**src/rtl/rv32_pkg.sv**
```systemverilog
// Shared RV32 definitions: datapath width, RV32M funct3 encodings and the
// multiply/divide sequencer state enum.
package rv32_pkg;

  localparam int unsigned XLEN = 32;

  localparam logic [2:0] F3_MUL    = 3'b000;
  localparam logic [2:0] F3_MULH   = 3'b001;
  localparam logic [2:0] F3_MULHSU = 3'b010;
  localparam logic [2:0] F3_MULHU  = 3'b011;
  localparam logic [2:0] F3_DIV    = 3'b100;
  localparam logic [2:0] F3_DIVU   = 3'b101;
  localparam logic [2:0] F3_REM    = 3'b110;
  localparam logic [2:0] F3_REMU   = 3'b111;

  typedef enum logic [1:0] {
    StIdle,
    StPrep,
    StCalc,
    StFin
  } muldiv_state_e;

endpackage

```
**src/rtl/muldiv_abs_sign.sv**
```systemverilog
// Conditional two's-complement negation: magnitude of a signed operand, or a
// forced negation when applying a recorded result sign.
module muldiv_abs_sign #(
  parameter int unsigned W = 32
) (
  input  logic [W-1:0] value,
  input  logic         is_signed,
  input  logic         force_neg,
  output logic [W-1:0] magnitude
);

  logic neg;

  assign neg       = (is_signed & value[W-1]) | force_neg;
  assign magnitude = neg ? ({W{1'b0}} - value) : value;

endmodule

```
**src/rtl/muldiv_sequencer.sv**
```systemverilog
// Iterative RV32M multiply/divide unit: shift-add multiply and restoring
// division on operand magnitudes, one bit per cycle, sign fixed up at the end.
module muldiv_sequencer
  import rv32_pkg::*;
(
  input  logic            clk,
  input  logic            rst,
  input  logic            start,
  input  logic [2:0]      funct3,
  input  logic [XLEN-1:0] in_1,
  input  logic [XLEN-1:0] in_2,
  input  logic            flush,
  output logic            busy,
  output logic            done,
  output logic [XLEN-1:0] result_out,
  output logic            div_zero
);

  localparam int unsigned CntW = $clog2(XLEN);
  localparam logic [XLEN-1:0] MinNeg = {1'b1, {(XLEN-1){1'b0}}};

  muldiv_state_e   state_q, state_d;
  logic [CntW-1:0] cnt_q, cnt_d;
  logic [2:0]      op_q, op_d;
  logic [XLEN-1:0] opa_q, opa_d;
  logic [XLEN-1:0] opb_q, opb_d;
  logic [XLEN-1:0] m_q, m_d;
  logic [2*XLEN-1:0] acc_q, acc_d;
  logic            neg_q, neg_d;
  logic            dz_q, dz_d;
  logic            done_q, done_d;
  logic [XLEN-1:0] result_q, result_d;
  logic            div_zero_q, div_zero_d;

  logic is_div, is_rem, a_signed, b_signed, sign_a, sign_b, accept;
  logic [XLEN-1:0] mag_a, mag_b;
  logic [XLEN:0]   mul_sum, div_shift, div_diff;
  logic [2*XLEN-1:0] mul_next, div_next, fin_val, fin_mag;

  assign is_div   = op_q[2];
  assign is_rem   = op_q[2] & op_q[1];
  assign a_signed = (op_q == F3_MUL) | (op_q == F3_MULH) | (op_q == F3_MULHSU) |
                    (op_q == F3_DIV) | (op_q == F3_REM);
  assign b_signed = (op_q == F3_MUL) | (op_q == F3_MULH) | (op_q == F3_DIV) |
                    (op_q == F3_REM);
  assign sign_a   = a_signed & opa_q[XLEN-1];
  assign sign_b   = b_signed & opb_q[XLEN-1];

  muldiv_abs_sign #(.W(XLEN)) u_abs_a (
    .value     (opa_q),
    .is_signed (a_signed),
    .force_neg (1'b0),
    .magnitude (mag_a)
  );

  muldiv_abs_sign #(.W(XLEN)) u_abs_b (
    .value     (opb_q),
    .is_signed (b_signed),
    .force_neg (1'b0),
    .magnitude (mag_b)
  );

  // Multiply: acc = {partial product high, remaining multiplier bits}.
  assign mul_sum  = {1'b0, acc_q[2*XLEN-1:XLEN]} + (acc_q[0] ? {1'b0, m_q} : '0);
  assign mul_next = {mul_sum, acc_q[XLEN-1:1]};

  // Divide: acc = {partial remainder, dividend bits shifting into quotient}.
  assign div_shift = {acc_q[2*XLEN-1:XLEN], acc_q[XLEN-1]};
  assign div_diff  = div_shift - {1'b0, m_q};
  assign div_next  = div_diff[XLEN] ? {div_shift[XLEN-1:0], acc_q[XLEN-2:0], 1'b0}
                                    : {div_diff[XLEN-1:0], acc_q[XLEN-2:0], 1'b1};

  // Full-width negation so MULH* see the correct high word of a negative product.
  assign fin_val = !is_div ? acc_q
                 : {{XLEN{1'b0}}, (is_rem ? acc_q[2*XLEN-1:XLEN] : acc_q[XLEN-1:0])};

  muldiv_abs_sign #(.W(2*XLEN)) u_fin_neg (
    .value     (fin_val),
    .is_signed (1'b0),
    .force_neg (neg_q),
    .magnitude (fin_mag)
  );

  assign busy   = (state_q != StIdle) | done_q;
  assign accept = start & ~busy & ~flush;

  always_comb begin
    state_d    = state_q;
    cnt_d      = cnt_q;
    op_d       = op_q;
    opa_d      = opa_q;
    opb_d      = opb_q;
    m_d        = m_q;
    acc_d      = acc_q;
    neg_d      = neg_q;
    dz_d       = dz_q;
    done_d     = 1'b0;
    result_d   = result_q;
    div_zero_d = div_zero_q;

    unique case (state_q)
      StIdle: begin
        if (accept) begin
          op_d    = funct3;
          opa_d   = in_1;
          opb_d   = in_2;
          state_d = StPrep;
        end
      end
      StPrep: begin
        neg_d = is_rem ? sign_a : (sign_a ^ sign_b);
        dz_d  = 1'b0;
        cnt_d = '0;
        if (is_div && (opb_q == '0)) begin
          acc_d   = {opa_q, {XLEN{1'b1}}};
          neg_d   = 1'b0;
          dz_d    = 1'b1;
          state_d = StFin;
        end else if (is_div && !op_q[0] && (opa_q == MinNeg) && (opb_q == '1)) begin
          acc_d   = {{XLEN{1'b0}}, MinNeg};
          neg_d   = 1'b0;
          state_d = StFin;
        end else if (is_div) begin
          m_d     = mag_b;
          acc_d   = {{XLEN{1'b0}}, mag_a};
          state_d = StCalc;
        end else begin
          m_d     = mag_a;
          acc_d   = {{XLEN{1'b0}}, mag_b};
          state_d = StCalc;
        end
      end
      StCalc: begin
        acc_d = is_div ? div_next : mul_next;
        cnt_d = cnt_q + CntW'(1);
        if (cnt_q == CntW'(XLEN - 1)) begin
          state_d = StFin;
        end
      end
      StFin: begin
        if (op_q == F3_MUL || is_div) begin
          result_d = fin_mag[XLEN-1:0];
        end else begin
          result_d = fin_mag[2*XLEN-1:XLEN];
        end
        div_zero_d = dz_q;
        done_d     = 1'b1;
        state_d    = StIdle;
      end
      default: state_d = StIdle;
    endcase

    if (flush && (state_q != StIdle)) begin
      state_d    = StIdle;
      done_d     = 1'b0;
      result_d   = result_q;
      div_zero_d = div_zero_q;
    end
  end

  always_ff @(posedge clk or posedge rst) begin
    if (rst) begin
      state_q    <= StIdle;
      cnt_q      <= '0;
      op_q       <= '0;
      opa_q      <= '0;
      opb_q      <= '0;
      m_q        <= '0;
      acc_q      <= '0;
      neg_q      <= 1'b0;
      dz_q       <= 1'b0;
      done_q     <= 1'b0;
      result_q   <= '0;
      div_zero_q <= 1'b0;
    end else begin
      state_q    <= state_d;
      cnt_q      <= cnt_d;
      op_q       <= op_d;
      opa_q      <= opa_d;
      opb_q      <= opb_d;
      m_q        <= m_d;
      acc_q      <= acc_d;
      neg_q      <= neg_d;
      dz_q       <= dz_d;
      done_q     <= done_d;
      result_q   <= result_d;
      div_zero_q <= div_zero_d;
    end
  end

  assign done       = done_q;
  assign result_out = result_q;
  assign div_zero   = div_zero_q;

endmodule
```
**config.mk**
```make
export PLATFORM = asap7
export DESIGN_NAME = muldiv_sequencer
export DESIGN_NICKNAME = d
export VERILOG_FILES = /design/src/rtl/rv32_pkg.sv /design/src/rtl/muldiv_abs_sign.sv /design/src/rtl/muldiv_sequencer.sv
export SDC_FILE = /design/constraint.sdc
export NUM_CORES = 1
export LEC_CHECK = 0
export BUFFER_PORTS_ARGS = -buffer_cell BUFx2_ASAP7_75t_R
export CAP_MARGIN = 15
export CORE_MARGIN = 0.75
export CORE_UTILIZATION = 60
export CORNER = WC
export DETAILED_ROUTE_END_ITERATION = 7
export GPL_TIMING_DRIVEN = 0
export PLACE_DENSITY = 0.8
export SETUP_SLACK_MARGIN = 2.0
export SLEW_MARGIN = 20
export SYNTH_ARGS = -nofsm -noshare
export SYNTH_HDL_FRONTEND = slang
export SYNTH_HIERARCHICAL = 1
export SYNTH_MINIMUM_KEEP_SIZE = 0
export SYNTH_SLANG_ARGS = --single-unit
```
**constraint.sdc**
```tcl
# times in ps, capacitances in fF
create_clock -name clk -period 2410 [get_ports clk]
set_input_delay 120.5 -clock clk [delete_from_list [all_inputs] [get_ports clk]]
set_output_delay 120.5 -clock clk [all_outputs]
set_load 5 [all_outputs]
```
**asap7_excerpts/config.mk**
```make
# Excerpt of asap7/config.mk
# A value set with ?= is a default, which the design's own settings replace.
export DONT_USE_CELLS          = *x1p*_ASAP7* *xp*_ASAP7*
export DONT_USE_CELLS          += SDF* ICG*
export IO_PLACER_H             ?= M4
export IO_PLACER_V             ?= M5
export MIN_ROUTING_LAYER       ?= M2
export MIN_CLK_ROUTING_LAYER   ?= M4
export MAX_ROUTING_LAYER       ?= M7
```
**asap7_excerpts/tech.lef**
```lef
# Excerpt of asap7/lef/asap7_tech_1x_201209.lef
LAYER M2
  TYPE ROUTING ;
  DIRECTION HORIZONTAL ;
  WIDTH 0.018 ;
  PITCH 0.045 0.036 ;
END M2
LAYER M3
  TYPE ROUTING ;
  DIRECTION VERTICAL ;
  PITCH 0.036 ;
  WIDTH 0.018 ;
END M3
LAYER M4
  TYPE ROUTING ;
  DIRECTION HORIZONTAL ;
  PITCH 0.048 ;
  WIDTH 0.024 ;
END M4
LAYER M5
  TYPE ROUTING ;
  DIRECTION VERTICAL ;
  PITCH 0.048 ;
  WIDTH 0.024 ;
END M5
LAYER M6
  TYPE ROUTING ;
  DIRECTION HORIZONTAL ;
  PITCH 0.064 ;
  WIDTH 0.032 ;
END M6
LAYER M7
  TYPE ROUTING ;
  DIRECTION VERTICAL ;
  PITCH 0.064 ;
  WIDTH 0.032 ;
  TYPE ROUTING ;
  DIRECTION VERTICAL ;
END M7
# Excerpt of asap7/lef/asap7sc7p5t_28_R_1x_220121a.lef
SITE asap7sc7p5t
  CLASS CORE ;
  SIZE 0.054 BY 0.270 ;
END asap7sc7p5t
```
**asap7_excerpts/setRC.tcl**
```tcl
# Excerpt of asap7/setRC.tcl
# kohm/um and fF/um, for estimates until the routed wires are extracted.
set_layer_rc -layer M2 -resistance 4.62311E-02 -capacitance 1.84542E-01
set_layer_rc -layer M3 -resistance 3.63251E-02 -capacitance 1.53955E-01
set_layer_rc -layer M4 -resistance 2.03083E-02 -capacitance 1.89434E-01
set_layer_rc -layer M5 -resistance 1.93005E-02 -capacitance 1.71593E-01
set_layer_rc -layer M6 -resistance 1.18619E-02 -capacitance 1.76146E-01
set_layer_rc -layer M7 -resistance 1.25311E-02 -capacitance 1.47030E-01
set_wire_rc -signal -resistance 3.23151E-02 -capacitance 1.73323E-01
set_wire_rc -clock -resistance 5.13971E-02 -capacitance 1.44549E-01
```
**asap7_excerpts/cells.lib**
```liberty
/* Parts of the Liberty data used for synthesis and timing (excerpt, values as in the source).
   Cells: for some kinds of gate, the type with the most total area after synthesis (run 1). It also
   covers part of the worst setup path after layout (run 1). Some of that path's arcs have their
   delay table, with only the index points near the path's slews and loads. Where several tables fit
   an arc's edges, the slowest sets its delay; tables that set no delay on this path are left out.
   Further tables are examples, with their first few index points only. All files have the units and
   conditions of the first. Other cells, attributes and tables are omitted. */
/* asap7/lib/NLDM/asap7sc7p5t_AO_RVT_SS_nldm_211120.lib.gz */
library (asap7sc7p5t_AO_RVT_SS_nldm_211120) {
  delay_model : table_lookup;
  capacitive_load_unit (1,ff);
  leakage_power_unit : "1pW";
  time_unit : "1ps";
  voltage_unit : "1V";
  input_threshold_pct_fall : 50;
  input_threshold_pct_rise : 50;
  nom_temperature : 100;
  nom_voltage : 0.63;
  output_threshold_pct_fall : 50;
  output_threshold_pct_rise : 50;
  slew_lower_threshold_pct_fall : 10;
  slew_lower_threshold_pct_rise : 10;
  slew_upper_threshold_pct_fall : 90;
  slew_upper_threshold_pct_rise : 90;
  operating_conditions (PVT_0P63V_100C) {
    process : 1;
    temperature : 100;
    voltage : 0.63;
  }
  lu_table_template (delay_template_7x7_x1) {
    variable_1 : input_net_transition;
    variable_2 : total_output_net_capacitance;
  }
  cell (AO21x1_ASAP7_75t_R) {
    area : 0.08748;
    leakage_power () {
      value : 1595.57;
    }
    pin (Y) {
      direction : output;
      function : "(A1 * A2) + (B)";
      max_capacitance : 46.08;
      timing () {
        related_pin : "A2";
        timing_sense : positive_unate;
        timing_type : combinational;
        cell_rise (delay_template_7x7_x1) {
          index_1 ("10, 20, 40");
          index_2 ("0.72, 1.44, 2.88");
          values ( \
            "25.9485, 31.1672, 40.7861", \
            "29.2245, 34.4322, 44.0687", \
            "34.8006, 40.0565, 49.6817" \
          );
        }
      }
    }
    pin (A1) {
      direction : input;
      capacitance : 0.514506;
    }
    pin (A2) {
      direction : input;
      capacitance : 0.528252;
    }
    pin (B) {
      direction : input;
      capacitance : 0.529141;
    }
  }
}
/* asap7/lib/NLDM/asap7sc7p5t_INVBUF_RVT_SS_nldm_220122.lib.gz */
library (asap7sc7p5t_INVBUF_RVT_SS_nldm_211120) {
  lu_table_template (delay_template_7x7_x1) {
    variable_1 : input_net_transition;
    variable_2 : total_output_net_capacitance;
  }
  cell (BUFx6f_ASAP7_75t_R) {
    area : 0.1458;
    pin (Y) {
      direction : output;
      function : "A";
      max_capacitance : 184.32;
      timing () {
        related_pin : "A";
        timing_sense : positive_unate;
        timing_type : combinational;
        cell_fall (delay_template_7x7_x1) {
          index_1 ("20, 40, 80");
          index_2 ("5.76, 11.52, 23.04");
          values ( \
            "32.1925, 37.8381, 47.8333", \
            "39.0962, 44.7122, 54.6717", \
            "49.4843, 55.4354, 65.6246" \
          );
        }
      }
    }
    pin (A) {
      direction : input;
      capacitance : 1.11924;
    }
  }
  cell (INVx1_ASAP7_75t_R) {
    area : 0.04374;
    pin (Y) {
      direction : output;
      function : "!A";
      max_capacitance : 46.08;
      timing () {
        related_pin : "A";
        timing_sense : negative_unate;
        timing_type : combinational;
        cell_fall (delay_template_7x7_x1) {
          index_1 ("80, 160, 320");
          index_2 ("1.44, 2.88, 5.76, 11.52");
          values ( \
            "32.2549, 44.0278, 61.344, 89.3587", \
            "43.8698, 60.0924, 84.6722, 119.795", \
            "59.4999, 82.2933, 116.631, 166.354" \
          );
        }
      }
    }
    pin (A) {
      direction : input;
      capacitance : 0.578766;
    }
  }
}
/* asap7/lib/NLDM/asap7sc7p5t_OA_RVT_SS_nldm_211120.lib.gz */
library (asap7sc7p5t_OA_RVT_SS_nldm_211120) {
  lu_table_template (delay_template_7x7_x1) {
    variable_1 : input_net_transition;
    variable_2 : total_output_net_capacitance;
  }
  cell (OA21x2_ASAP7_75t_R) {
    area : 0.10206;
    pin (Y) {
      direction : output;
      function : "(A1 * B) + (A2 * B)";
      max_capacitance : 92.16;
      timing () {
        related_pin : "A1";
        timing_sense : positive_unate;
        timing_type : combinational;
        cell_rise (delay_template_7x7_x1) {
          index_1 ("20, 40");
          index_2 ("1.44, 2.88");
          values ( \
            "35.1807, 40.9632", \
            "41.7221, 47.4843" \
          );
        }
      }
    }
    pin (A1) {
      direction : input;
      capacitance : 0.513005;
    }
    pin (A2) {
      direction : input;
      capacitance : 0.542924;
    }
    pin (B) {
      direction : input;
      capacitance : 0.531608;
    }
  }
}
/* asap7/lib/NLDM/asap7sc7p5t_SEQ_RVT_SS_nldm_220123.lib */
library (asap7sc7p5t_SEQ_RVT_SS_nldm_220123) {
  power_lut_template (passive_power_template_7x1) {
    variable_1 : input_transition_time;
  }
  cell (DFFASRHQNx1_ASAP7_75t_R) {
    area : 0.37908;
    leakage_power () {
      value : 4004.39;
    }
    pin (QN) {
      direction : output;
      function : "IQN";
      max_capacitance : 46.08;
    }
    pin (CLK) {
      direction : input;
      capacitance : 0.433982;
      internal_power () {
        when : "(!D * !RESETN * !SETN * !QN)";
        rise_power (passive_power_template_7x1) {
          index_1 ("5, 10, 20");
          values ( \
            "0.212268, 0.210696, 0.208206" \
          );
        }
      }
    }
    pin (D) {
      direction : input;
      capacitance : 0.527811;
    }
    pin (RESETN) {
      direction : input;
      capacitance : 0.704025;
    }
    pin (SETN) {
      direction : input;
      capacitance : 1.02641;
    }
    ff (IQN,IQNN) {
      clear : "!SETN";
      clocked_on : "CLK";
      next_state : "!D";
      preset : "!RESETN";
    }
  }
}
/* asap7/lib/NLDM/asap7sc7p5t_SIMPLE_RVT_SS_nldm_211120.lib.gz */
library (asap7sc7p5t_SIMPLE_RVT_SS_nldm_211120) {
  lu_table_template (delay_template_7x7_x1) {
    variable_1 : input_net_transition;
    variable_2 : total_output_net_capacitance;
  }
  power_lut_template (power_template_7x7_x1) {
    variable_1 : input_transition_time;
    variable_2 : total_output_net_capacitance;
  }
  cell (FAx1_ASAP7_75t_R) {
    area : 0.20412;
    pin (CON) {
      direction : output;
      function : "(!A * !B) + (!A * !CI) + (!B * !CI)";
      max_capacitance : 46.08;
      timing () {
        related_pin : "B";
        timing_sense : negative_unate;
        timing_type : combinational;
        when : "(!A * CI)";
        cell_rise (delay_template_7x7_x1) {
          index_1 ("10, 20, 40");
          index_2 ("0.72, 1.44, 2.88, 5.76");
          values ( \
            "32.6253, 42.1087, 60.6915, 97.3902", \
            "35.271, 44.8425, 63.7825, 100.404", \
            "41.2688, 50.8346, 69.5097, 106.348" \
          );
        }
      }
    }
    pin (SN) {
      direction : output;
      function : "(A * B * !CI) + (A * !B * CI) + (!A * B * CI) + (!A * !B * !CI)";
      max_capacitance : 46.08;
    }
    pin (A) {
      direction : input;
      capacitance : 1.68142;
    }
    pin (B) {
      direction : input;
      capacitance : 1.83977;
    }
    pin (CI) {
      direction : input;
      capacitance : 1.3961;
    }
  }
  cell (NAND2x1_ASAP7_75t_R) {
    area : 0.08748;
    leakage_power () {
      value : 1019.9;
    }
    pin (Y) {
      direction : output;
      function : "(!A) + (!B)";
      max_capacitance : 46.08;
      internal_power () {
        related_pin : "B";
        rise_power (power_template_7x7_x1) {
          index_1 ("5, 10, 20");
          index_2 ("0.72, 1.44, 2.88");
          values ( \
            "0.154834, 0.159677, 0.1632", \
            "0.148475, 0.154539, 0.158739", \
            "0.143537, 0.146808, 0.152931" \
          );
        }
      }
    }
    pin (A) {
      direction : input;
      capacitance : 0.924899;
    }
    pin (B) {
      direction : input;
      capacitance : 0.924444;
    }
  }
  cell (OR4x1_ASAP7_75t_R) {
    area : 0.10206;
    pin (Y) {
      direction : output;
      function : "(A) + (B) + (C) + (D)";
      max_capacitance : 46.08;
      timing () {
        related_pin : "D";
        timing_sense : positive_unate;
        timing_type : combinational;
        cell_fall (delay_template_7x7_x1) {
          index_1 ("40, 80");
          index_2 ("0.72, 1.44, 2.88");
          values ( \
            "62.8918, 69.2171, 79.3043", \
            "68.3739, 74.7798, 84.9038" \
          );
        }
      }
    }
    pin (A) {
      direction : input;
      capacitance : 0.553988;
    }
    pin (B) {
      direction : input;
      capacitance : 0.50988;
    }
    pin (C) {
      direction : input;
      capacitance : 0.505853;
    }
    pin (D) {
      direction : input;
      capacitance : 0.524946;
    }
  }
  cell (XOR2x2_ASAP7_75t_R) {
    area : 0.16038;
    pin (Y) {
      direction : output;
      function : "(A * !B) + (!A * B)";
      max_capacitance : 92.16;
      timing () {
        related_pin : "B";
        timing_sense : positive_unate;
        timing_type : combinational;
        when : "!A";
        cell_rise (delay_template_7x7_x1) {
          index_1 ("20, 40");
          index_2 ("1.44, 2.88, 5.76");
          values ( \
            "37.173, 43.173, 53.5214", \
            "42.025, 48.0142, 58.3448" \
          );
        }
      }
    }
    pin (A) {
      direction : input;
      capacitance : 0.847255;
    }
    pin (B) {
      direction : input;
      capacitance : 0.901156;
    }
  }
}
```
Use of the excerpt's cells after synthesis (run 1)
{"lib_cell": "DFFASRHQNx1", "n": 206, "total_area_um2": 78.090}
{"lib_cell": "NAND2x1", "n": 276, "total_area_um2": 24.144}
{"lib_cell": "AO21x1", "n": 275, "total_area_um2": 24.057}
{"lib_cell": "OA21x2", "n": 227, "total_area_um2": 23.168}
{"lib_cell": "XOR2x2", "n": 116, "total_area_um2": 18.604}
{"lib_cell": "INVx1", "n": 226, "total_area_um2": 9.885}
{"lib_cell": "OR4x1", "n": 88, "total_area_um2": 8.981}
{"lib_cell": "BUFx6f", "n": 8, "total_area_um2": 1.166}
{"lib_cell": "FAx1", "n": 2, "total_area_um2": 0.408}
{"lib_cell": "types not in the excerpt (44)", "n": 1313, "total_area_um2": 142.855}
{"lib_cell": "total", "n": 2737, "total_area_um2": 331.360}

Cell delays on the worst setup path of the routed design (run 1)
Extracted parasitics: loads include the wires, and delays are computed at the effective capacitance, not at the whole load.
{"block": "layout_launch", "kind": "reg-to-reg", "launch_clk_at_ps": 123.1}
{"lib_cell": "DFFASRHQNx1", "pins": "CLK -> QN", "edges": "rise -> fall", "wire_delay_in_ps": 0.0, "input_slew_ps": 23.5, "load_fF": 2.19, "cell_delay_ps": 103.7, "t_out_ps": 226.8}
{"lib_cell": "BUFx6f", "pins": "A -> Y", "edges": "fall -> fall", "wire_delay_in_ps": 0.4, "input_slew_ps": 53.8, "load_fF": 11.07, "cell_delay_ps": 47.2, "t_out_ps": 274.3}
{"lib_cell": "BUFx12f", "pins": "A -> Y", "edges": "fall -> fall", "wire_delay_in_ps": 0.6, "input_slew_ps": 28.5, "load_fF": 13.20, "cell_delay_ps": 34.6, "t_out_ps": 309.5}
{"lib_cell": "BUFx6f", "pins": "A -> Y", "edges": "fall -> fall", "wire_delay_in_ps": 4.3, "input_slew_ps": 25.0, "load_fF": 12.24, "cell_delay_ps": 39.3, "t_out_ps": 353.1}
{"lib_cell": "BUFx2", "pins": "A -> Y", "edges": "fall -> fall", "wire_delay_in_ps": 2.2, "input_slew_ps": 30.1, "load_fF": 10.47, "cell_delay_ps": 59.0, "t_out_ps": 414.3}
{"lib_cell": "BUFx2", "pins": "A -> Y", "edges": "fall -> fall", "wire_delay_in_ps": 4.1, "input_slew_ps": 64.8, "load_fF": 11.61, "cell_delay_ps": 72.6, "t_out_ps": 491.0}
{"lib_cell": "BUFx2", "pins": "A -> Y", "edges": "fall -> fall", "wire_delay_in_ps": 1.3, "input_slew_ps": 70.2, "load_fF": 11.62, "cell_delay_ps": 73.9, "t_out_ps": 566.2}
{"lib_cell": "OR3x1", "pins": "A -> Y", "edges": "fall -> fall", "wire_delay_in_ps": 2.9, "input_slew_ps": 71.0, "load_fF": 2.57, "cell_delay_ps": 69.1, "t_out_ps": 638.1}
{"lib_cell": "FAx1", "pins": "B -> CON", "edges": "fall -> rise", "wire_delay_in_ps": 0.1, "input_slew_ps": 40.0, "load_fF": 2.39, "cell_delay_ps": 63.1, "t_out_ps": 701.3}
{"lib_cell": "INVx1", "pins": "A -> Y", "edges": "rise -> fall", "wire_delay_in_ps": 0.3, "input_slew_ps": 109.4, "load_fF": 3.25, "cell_delay_ps": 52.4, "t_out_ps": 753.9}
{"lib_cell": "OR4x1", "pins": "D -> Y", "edges": "fall -> fall", "wire_delay_in_ps": 0.3, "input_slew_ps": 58.9, "load_fF": 1.45, "cell_delay_ps": 71.8, "t_out_ps": 826.1}
{"lib_cell": "OAI21x1", "pins": "B -> Y", "edges": "fall -> rise", "wire_delay_in_ps": 0.1, "input_slew_ps": 30.4, "load_fF": 1.58, "cell_delay_ps": 19.4, "t_out_ps": 845.6}
{"lib_cell": "OA31x2", "pins": "A2 -> Y", "edges": "rise -> rise", "wire_delay_in_ps": 0.2, "input_slew_ps": 34.3, "load_fF": 3.33, "cell_delay_ps": 54.4, "t_out_ps": 900.2}
{"lib_cell": "OA21x2", "pins": "A1 -> Y", "edges": "rise -> rise", "wire_delay_in_ps": 0.6, "input_slew_ps": 34.9, "load_fF": 2.79, "cell_delay_ps": 45.3, "t_out_ps": 946.1}
{"lib_cell": "AO21x1", "pins": "A1 -> Y", "edges": "rise -> rise", "wire_delay_in_ps": 0.5, "input_slew_ps": 28.7, "load_fF": 3.32, "cell_delay_ps": 47.4, "t_out_ps": 994.0}
{"lib_cell": "AO21x1", "pins": "A1 -> Y", "edges": "rise -> rise", "wire_delay_in_ps": 0.9, "input_slew_ps": 55.0, "load_fF": 2.53, "cell_delay_ps": 47.5, "t_out_ps": 1042.3}
{"lib_cell": "AO21x1", "pins": "A1 -> Y", "edges": "rise -> rise", "wire_delay_in_ps": 0.4, "input_slew_ps": 43.9, "load_fF": 1.27, "cell_delay_ps": 37.2, "t_out_ps": 1079.9}
{"lib_cell": "XOR2x2", "pins": "B -> Y", "edges": "rise -> rise", "wire_delay_in_ps": 0.1, "input_slew_ps": 25.5, "load_fF": 0.95, "cell_delay_ps": 36.4, "t_out_ps": 1116.5}
{"lib_cell": "AO21x1", "pins": "A2 -> Y", "edges": "rise -> rise", "wire_delay_in_ps": 0.1, "input_slew_ps": 16.4, "load_fF": 0.59, "cell_delay_ps": 27.1, "t_out_ps": 1143.7}
{"lib_cell": "OA22x2", "pins": "B1 -> Y", "edges": "rise -> rise", "wire_delay_in_ps": 0.0, "input_slew_ps": 16.8, "load_fF": 0.66, "cell_delay_ps": 32.1, "t_out_ps": 1175.8}
{"block": "layout_path_end", "arrival_time_ps": 1175.9, "t_required_ps": 2501.4, "slack_ps": 1325.6}

==> metrics.yaml, run 1 <==
dieHeight_um: 25
critPathArrivalTime_ps: 1176
ant_nets: 0
grt_util_all_layers_pct: 18.6
grt_pass1_vias: 24900
final_max_slew_viol_count: 0
antenna_cells: 0
outcome: "complete, no violations"
cts_resized: 0
synth_top_area_share_pct: 23.6
setup_tns_ps: 0
dpl.cell_count: 3229
clock_path_buffers: 3
worst_setup_path_end_kind: "flop"
slew_headroom_pct: 40.6
crit_path_start_kind: "flop"
cts_sinks: 206
clkTransAtPathRegs_ps: 23
drt-total-wl_um: 9860
nNetsFinal: 3147
async_reset_ff_share_pct: 100
synth.distinct_cells: 53
coreArea_um2: 545
synth_xor_area_share_pct: 13.4
syn_inst: 2737
final_cell_mix: "BUFx2, NAND2x1, AO21x1"
synth_comb_area_leader: "compound AO/OA/AOI/OAI gates"
r2r_start: "acc_q[0]"
final_common_cell: "BUFx2"
finalSetupViolations: 0
drtPass1Iterations: 5
reg2reg_slack_ps: 1326
preCtsSetupSlack_ps: 1368
avgSynthCellArea_um2: 0.121
synthAdderAreaFrac_pct: 1.43
reg2reg_to: "acc_q[61]"
gp_congestion: 0.684
vias_per_cell: 8.74
hold_viol: 0
rows: 86
synthFlopType: "DFFASRHQNx1"
vias: 28400
ys_seq_area_share_pct: 23.6
wl_per_cell_um: 3.03
final_core_util_pct: 66.2
area_delta_synth_final_pct: 9.01
ys.warnings.count: 35
fin_crit_ps: 1084
period_share_pct: 45.0
max_freq_mhz: 922
die_w_um: 25
synth_area_leaders: "DFFASRHQNx1, NAND2x1, AO21x1"
final_layout_size_suffix_gt1_share_pct: 41.3
cts_tree: "built"
clkLatencyLatePin_ps: 127
synthSimpleGateAreaFrac_pct: 25.9
rsz0062_at_grt: "false"
cp.required_ps: 2501
path_max_fanout: 10
synth_compound_area_share_pct: 27.4
ir_drop_v: 0.000640
start_util_pct: 60.8
path_class: "flop to flop"
p_leak_uw: 3.94
die-area_um2: 625
clockRootBuffer: "BUFx8"
htree_levels: 1
critPathLaunch: "acc_q[0]"
synth_area_leader_cell: "DFFASRHQNx1"
fin_cells: 3253
cts_buffers: 15
max_slew.worst_pin.slew_ps: 190
syn_area_um2: 331
cts_setup_buffers: 0
ioPinCount: 106
grt_max_degree: 34
fin_ws_ps: 1326
drt_iter0_markers: 922
grt_pass1_wl_um: 14300
hp-class: "input port to async pin"
holdBufCountCts: 0
post-dp-hpwl_um: 7910
skew_ps: 13.6
io_buffers: 105
r2r_cells: 19
powerDensity_nw_per_um2: 2100
synth_seq_cells: 206
drc: 0
grt_overflow: 0
drv_cap: 0
==> state kept, by name, summed over array words and instances, names as in the netlist <==
signal / count
state_q: 2
div_zero: 1
done: 1
opa_q: 32
opb_q: 32
m_q: 32
op_q: 3
result_out: 32
dz_q: 1
neg_q: 1
cnt_q: 5
acc_q: 64
==> critical path, cell delays in order (launching register included) <==
cell and delay [ps]:
DFFASRHQNx1 104, BUFx6f 47, BUFx12f 35, BUFx6f 39, BUFx2 59, BUFx2 73
BUFx2 74, OR3x1 69, FAx1 63, INVx1 52, OR4x1 72, OAI21x1 19
OA31x2 54, OA21x2 45, AO21x1 47, AO21x1 48, AO21x1 37, XOR2x2 36
AO21x1 27, OA22x2 32
==> power breakdown <==
| group | switching (µW) | total [µW] | internal, µW |
|---|---|---|---|
| Clock | 31.8 | 65.6 | 33.7 |
| Sequential | 26.2 | 139 | 112 |
| Combinational | 276 | 553 | 274 |
==> cell families after synthesis <==
| kind of cell | Yosys count |
|---|---|
| and+or+nand+nor | 943 |
| other | 2 |
| adders and majority gates | 35 |
| buffers and inverters | 449 |
| AOI/OAI and AO/OA | 829 |
| DFF | 206 |
| xor gates and xnor gates | 273 |
==> cell usage after synthesis (all sizes together) (18+ instances only) <==
cell       number
OR4            94
BUF           211
AO32           34
AOI21          51
XNOR2         153
OR2            64
OA211          85
OR3            95
NOR2           68
OAI21          33
AO221          38
AND3           63
AO21          277
NAND2         277
DFFASRHQN     206
OAI22          18
AND4           35
MAJ            33
AND2          212
OA21          227
XOR2          120
OR5            21
INV           238
==> layout make-up <==
cell class	count	area [µm²]
multi-input combinational	2080	226
fill	3011	184
sequential	206	78.1
buffer	211	17.0
inverter	238	10.6
timing repair buffer	112	9.84
tie	210	9.19
tap	172	5.02
clock buffer	19	4.80
clock inverter	5	1.05
==> metrics by stage <==
stage / cell area, µm² / power, µW / hold WS, ps
2_1_floorplan: 340 / 600 / 83.8
3_3_place_gp: 353 / 675 / 86.7
3_5_place_dp: 355 / 680 / 87.1
4_1_cts: 361 / 746 / 6.80
5_1_grt: 361 / 774 / 5.61
6_report: 361 / 757 / 9.19
==> worst max path at each step <==
stage	end	slack [ps]
2_1_floorplan	acc_q[0]	1294
3_3_place_gp	result_out[24]	955
3_5_place_dp	acc_q[61]	1368
4_1_cts	acc_q[61]	1358
5_1_grt	acc_q[61]	1324
6_report	acc_q[61]	1326
==> metal layers <==
layer / vias to the layer above / wire (µm) / track usage (%)
M1: 9870 / - / -
M4: 337 / 1500 / 5.66
M5: 21 / 517 / 6.05
M3: 2864 / 4830 / 38.8
M2: 15300 / 2990 / 40.3
M6: 2 / 28 / 0.143
M7: - / 0 / 0
No activity file was read; power rests on OpenSTA's default activity.
==> inputs of run 2 (changes only) <==
==> constraint.sdc (replaced) <==
# times in ps, capacitances in fF
create_clock -name clk -period 1110 [get_ports clk]
set_input_delay 55.5 -clock clk [delete_from_list [all_inputs] [get_ports clk]]
set_output_delay 55.5 -clock clk [all_outputs]
set_load 5 [all_outputs]
==> metrics.yaml, run 2 (synthesis results as in run 1) <==
outcome: "complete, no violations"
rows: 86  # unchanged
coreArea_um2: 545  # unchanged
critPathArrivalTime_ps: 1177  # about the same
drt_iter0_markers: 891  # -3.4%
area_delta_synth_final_pct: 12.1
clkTransAtPathRegs_ps: 23  # about the same
max_slew.worst_pin.slew_ps: 187  # -2.63 ps
r2r_cells: 19  # unchanged
path_max_fanout: 10  # unchanged
start_util_pct: 60.8  # unchanged
clockRootBuffer: "BUFx8"
post-dp-hpwl_um: 7910  # unchanged
wl_per_cell_um: 2.96  # -2.3%
grt_pass1_vias: 25600  # +2.8%
p_leak_uw: 4.07  # +3.4%
hold_viol: 0  # unchanged
cts_tree: "built"
powerDensity_nw_per_um2: 4440  # +110%
ir_drop_v: 0.00140  # +120%
dieHeight_um: 25  # unchanged
path_class: "flop to flop"
cts_buffers: 15  # unchanged
hold_path_end: "opa_q[1]"
ioPinCount: 106  # unchanged
worstHoldPathCells: 4
worst_setup_path_end_kind: "flop"
max_freq_mhz: 923  # about the same
critPathLaunch: "acc_q[0]"
ant_nets: 0  # unchanged
crit_path_start_kind: "flop"
cts_sinks: 206  # unchanged
dpl.cell_count: 3229  # unchanged
grt_overflow: 0  # unchanged
cp.required_ps: 1203  # -1298 ps
vias_per_cell: 8.60  # -1.6%
htree_levels: 1  # unchanged
multi_input_area_um2: 226  # unchanged
die-area_um2: 625  # unchanged
skew_ps: 13.4  # -0.289 ps
drv_cap: 0  # unchanged
vias: 29200  # +2.6%
drc: 0  # unchanged
io_buffers: 105  # unchanged
power.total_uw: 1650  # +120%
cts_resized: 0  # unchanged
die_w_um: 25  # unchanged
grt_util_all_layers_pct: 19.0  # +0.36 points
drt-total-wl_um: 10000  # +1.9%
r2r_start: "acc_q[0]"
hold_start: "in_1[1]"
rsz0062_at_grt: "false"
finalSetupViolations: 0  # unchanged
antenna_cells: 0  # unchanged
grt_pass1_wl_um: 14600  # +2.1%
seq_area_um2: 78.1  # unchanged
reg2reg_slack_ps: 26  # -1299 ps
fin_cells: 3393  # +4.3%
nFillCells: 2882  # -4.3%
largest_reg_flops: 64  # unchanged
slew_headroom_pct: 41.4  # +0.82 points
final_layout_size_suffix_gt1_share_pct: 43.8  # +2.6 points
final_cell_mix: "BUFx2, NAND2x1, AO21x1"
nNetsFinal: 3287  # +4.4%
final_common_cell: "BUFx2"
fin_crit_ps: 1084  # -0.835 ps
reg2reg_to: "acc_q[61]"
drtPass1Iterations: 5  # unchanged
hp-class: "input port to flop"
period_share_pct: 97.6  # +53 points
final_max_slew_viol_count: 0  # unchanged
grt_max_degree: 34  # unchanged
clock_path_buffers: 3  # unchanged
top_register: "acc_q"
gp_congestion: 0.684  # unchanged
clkLatencyLatePin_ps: 127  # about the same
[run 2: cell count changes in the layout (fill, tap and decap cells not counted)]
cell / before / now
BUFx2: 277 / 417
[run 2: how the worst max path moves through the flow]
stage | endpoint | slack [ps] | cells after the start
after floorplan | acc_q[0] | 59 | 1
after global placement | result_out[24] | -280 | 2
after detailed placement | acc_q[61] | 68 | 19
after CTS | acc_q[61] | 58 | 19
after global routing | acc_q[61] | 24 | 19
final | acc_q[61] | 26 | 19
[run 2: repair_timing]
item / 4_1_cts / 5_1_grt
setup buffers: 0 / 0
hold buffers: 140 / 0
endpoints found under the hold margin: 135 / 0
[run 2: worst max-delay path, cell delays in order (launching register included)]
cell	delay (ps)
DFFASRHQNx1	104
BUFx6f	47
BUFx12f	34
BUFx6f	40
BUFx2	59
BUFx2	73
BUFx2	74
OR3x1	69
FAx1	63
INVx1	52
OR4x1	72
OAI21x1	19
OA31x2	55
OA21x2	45
AO21x1	47
AO21x1	48
AO21x1	36
XOR2x2	36
AO21x1	27
OA22x2	32
[run 2: area by class of cell]
cell class	count	area share (%)
Multi-Input combinational cell	2080	60.7
Sequential cell	206	21.0
Timing Repair Buffer	252	5.40
Buffer	211	4.59
Inverter	238	2.87
Tie cell	210	2.47
Tap cell	172	1.35
Clock buffer	19	1.29
Clock inverter	5	0.283
[run 2: per-layer routing]
layer  wire length, µm  track usage, %
M6                  27           0.143
M2                3010            40.8
M5                 504            6.06
M7                   6               0
M3                4960            40.0
M4                1550            5.68
[run 2: through the flow]
| stage | instance area [µm²] | util, % | hold slack, ps | TNS [ps] | setup WS (ps) |
|---|---|---|---|---|---|
| 2_1_floorplan | 340 | - | 48.5 | 0 | 59.0 |
| 3_3_place_gp | 353 | 64.7 | 85.2 | -49684 | -280 |
| 3_5_place_dp | 355 | 65.2 | 71.7 | 0 | 68.1 |
| 4_1_cts | 371 | 68.1 | 10.1 | 0 | 58.2 |
| 5_1_grt | 371 | 68.1 | 12.3 | 0 | 24.2 |
| 6_report | 371 | 68.1 | 14.3 | 0 | 26.4 |
[run 2: power by group]
| group | internal, µW | switching [µW] | leakage (µW) |
|---|---|---|---|
| Sequential | 243 | 56.7 | 0.504 |
| Clock | 73.1 | 69.1 | 0.113 |
| Combinational | 600 | 602 | 3.46 |
==> inputs of run 3 (changes only) <==
--- a/config.mk
+++ b/config.mk
@@ -8,11 +8,11 @@
 export BUFFER_PORTS_ARGS = -buffer_cell BUFx2_ASAP7_75t_R
 export CAP_MARGIN = 15
 export CORE_MARGIN = 0.75
-export CORE_UTILIZATION = 60
+export CORE_UTILIZATION = 25
 export CORNER = WC
+export CTS_BUF_LIST = BUFx4_ASAP7_75t_R BUFx8_ASAP7_75t_R
 export DETAILED_ROUTE_END_ITERATION = 7
 export GPL_TIMING_DRIVEN = 0
-export PLACE_DENSITY = 0.8
 export SETUP_SLACK_MARGIN = 2.0
 export SLEW_MARGIN = 20
 export SYNTH_ARGS = -nofsm -noshare
==> metrics.yaml, run 3 (synthesis results as in run 1) <==
drt-total-wl_um: 11000  # +9.5%
slowest_delay_ps: 106  # +2 ps
dieHeight_um: 37.9  # +52%
rsz0062_at_grt: "false"
slew_headroom_pct: 49.7  # +8.3 points
holdBufCountCts: 200  # +43%
wl_per_cell_um: 3.02  # +1.9%
seq_power_share_pct: 17.9  # -0.3 points
p_comb_share_pct: 72.4  # -0.7 points
final_cell_mix: "BUFx2, NAND2x1, AO21x1"
clock_path_buffers: 3  # unchanged
intPower_uw: 943  # +3.0%
cts_buffers: 28  # +13
drv_cap: 0  # unchanged
rows: 134  # +56%
skew_ps: 14.2  # +0.870 ps
cts_setup_buffers: 0  # unchanged
final_layout_size_suffix_gt1_share_pct: 45.3  # +1.5 points
cts_sinks: 206  # unchanged
ir_drop_v: 0.00132  # -5.4%
grt_overflow: 0  # unchanged
fin_cells: 3644  # +7.4%
vias: 28900  # -0.84%
outcome: "complete, no violations"
post-dp-hpwl_um: 8800  # +11%
cts_resized: 0  # unchanged
coreArea_um2: 1320  # +140%
max_slew.worst_pin.slew_ps: 161  # -26.5 ps
crit_path_start_kind: "flop"
dpl.cell_count: 3393  # +5.1%
drc: 0  # unchanged
grt_max_degree: 32  # -5.9%
seq_area_um2: 78.1  # unchanged
cp.buffers_inverters: 7  # unchanged
clkTransAtPathRegs_ps: 24  # about the same
path_max_fanout: 10  # unchanged
ant_nets: 0  # unchanged
start_util_pct: 25.2  # -36 points
top_register: "acc_q"
grt_pass1_wl_um: 15600  # +6.6%
final_common_cell: "BUFx2"
p_leak_uw: 4.15  # +1.9%
hold_ws_ps: 10.7  # -3.53 ps
cts_tree: "built"
power.total_uw: 1680  # +2.3%
finalSetupViolations: 0  # unchanged
hp-class: "input port to flop"
critPathArrivalTime_ps: 1159  # -17 ps
hold_viol: 0  # unchanged
clockRootBuffer: "BUFx8"
grt_pass1_vias: 24700  # -3.2%
ioPinCount: 106  # unchanged
nNetsFinal: 3360  # +2.2%
htree_levels: 1  # unchanged
final_max_slew_viol_count: 0  # unchanged
max_freq_mhz: 939  # +1.8%
largest_reg_flops: 64  # unchanged
antenna_cells: 0  # unchanged
die-area_um2: 1440  # +130%
switching_power_uw: 737  # +1.4%
drtPass1Iterations: 5  # unchanged
vias_per_cell: 7.94  # -7.7%
die_w_um: 37.9  # +52%
timing.critical_path.mode_cell: "AO21x1"
cp_cell_sequence: "BUFx6f > BUFx12f > BUFx6f > BUFx2 > BUFx2 > BUFx2 > OR3x1 > FAx1 > INVx1 > OR4x1 > OAI21x1 > OA31x2 > OA21x2 > AO21x1 > AO21x1 > AO21x1 > XOR2x2 > AO21x1 > OA22x2"
io_buffers: 105  # unchanged
drt_iter0_markers: 674  # -24%
period_share_pct: 95.9  # -1.7 points
area_delta_synth_final_pct: 15.3
nFillCells: 6186  # +110%
critPathSlowestCell: "DFFASRHQNx1"
cp_top_family: "buffers and inverters"
powerDensity_nw_per_um2: 4410  # -0.61%
fin_crit_ps: 1065  # -18.8 ps
swShare_pct: 43.8  # -0.38 points
preCtsSetupSlack_ps: 79.2  # +11.2 ps
path_class: "flop to flop"
gp_congestion: 0.622  # -9.1%
cp.required_ps: 1205  # about the same
clkPwrFrac_pct: 9.7  # +1.1 points
fin_ws_ps: 45.2  # +18.8 ps
multi_input_area_um2: 226  # unchanged
clkLatencyLatePin_ps: 133  # +6 ps
grt_util_all_layers_pct: 8.88  # -10 points
final_core_util_pct: 29.0  # -39 points
worst_setup_path_end_kind: "flop"
## run 3: worst paths after layout
path / to / slack (ps) / depth (start not counted) / from
worst min-delay path: opb_q[12] / 11 / 4 / in_2[12]
worst max-delay path: acc_q[61] / 45 / 19 / acc_q[0]
worst min register to register: dz_q / 91 / 1 / dz_q
max in group asynchronous: result_out[20] / 931 / 7 / rst
min in group asynchronous: acc_q[46] / 22 / 5 / rst
worst max register to register: acc_q[61] / 45 / 19 / acc_q[0]
## run 3: through the flow
step	cell area, µm²	setup TNS (ps)
final	382	0
after global routing	382	0
after CTS	382	0
after detailed placement	360	0
after global placement	358	-65173
after floorplan	340	0
## run 3: metal layers
layer | vias up | wire (µm) | GRT usage [%]
M1 | 10300 | - | -
M2 | 16200 | 4270 | 21.8
M3 | 2269 | 5140 | 17.4
M4 | 187 | 1380 | 2.80
M5 | 2 | 214 | 1.17
M6 | 2 | 0 | 0
M7 | - | 2 | 0
## run 3: worst register-to-register path, stage by stage, from the launching register on
cell and delay (ps):
DFFASRHQNx1 106, BUFx6f 49, BUFx12f 38, BUFx6f 39
BUFx2 62, BUFx2 75, BUFx2 74, OR3x1 68
FAx1 57, INVx1 49, OR4x1 70, OAI21x1 19
OA31x2 54, OA21x2 43, AO21x1 47, AO21x1 48
AO21x1 35, XOR2x2 34, AO21x1 27, OA22x2 32
## run 3: power by group through the flow
stage | clock [µW] | sequential, µW | combinational (µW)
after floorplan | 0 | 292 | 1010
after global placement | 0 | 307 | 1180
after detailed placement | 0 | 304 | 1180
after CTS | 165 | 301 | 1200
after global routing | 173 | 306 | 1260
final | 163 | 302 | 1220
## run 3: final cells by class
type / instances / share of cell area (%)
tie cells: 210 / 2.40
multi-input cells: 2080 / 59.0
well taps: 336 / 2.56
flip-flops and latches: 206 / 20.4
clock buffers: 40 / 1.74
repair buffers: 312 / 6.39
plain buffers: 211 / 4.46
clock inverters: 11 / 0.210
inverters: 238 / 2.79
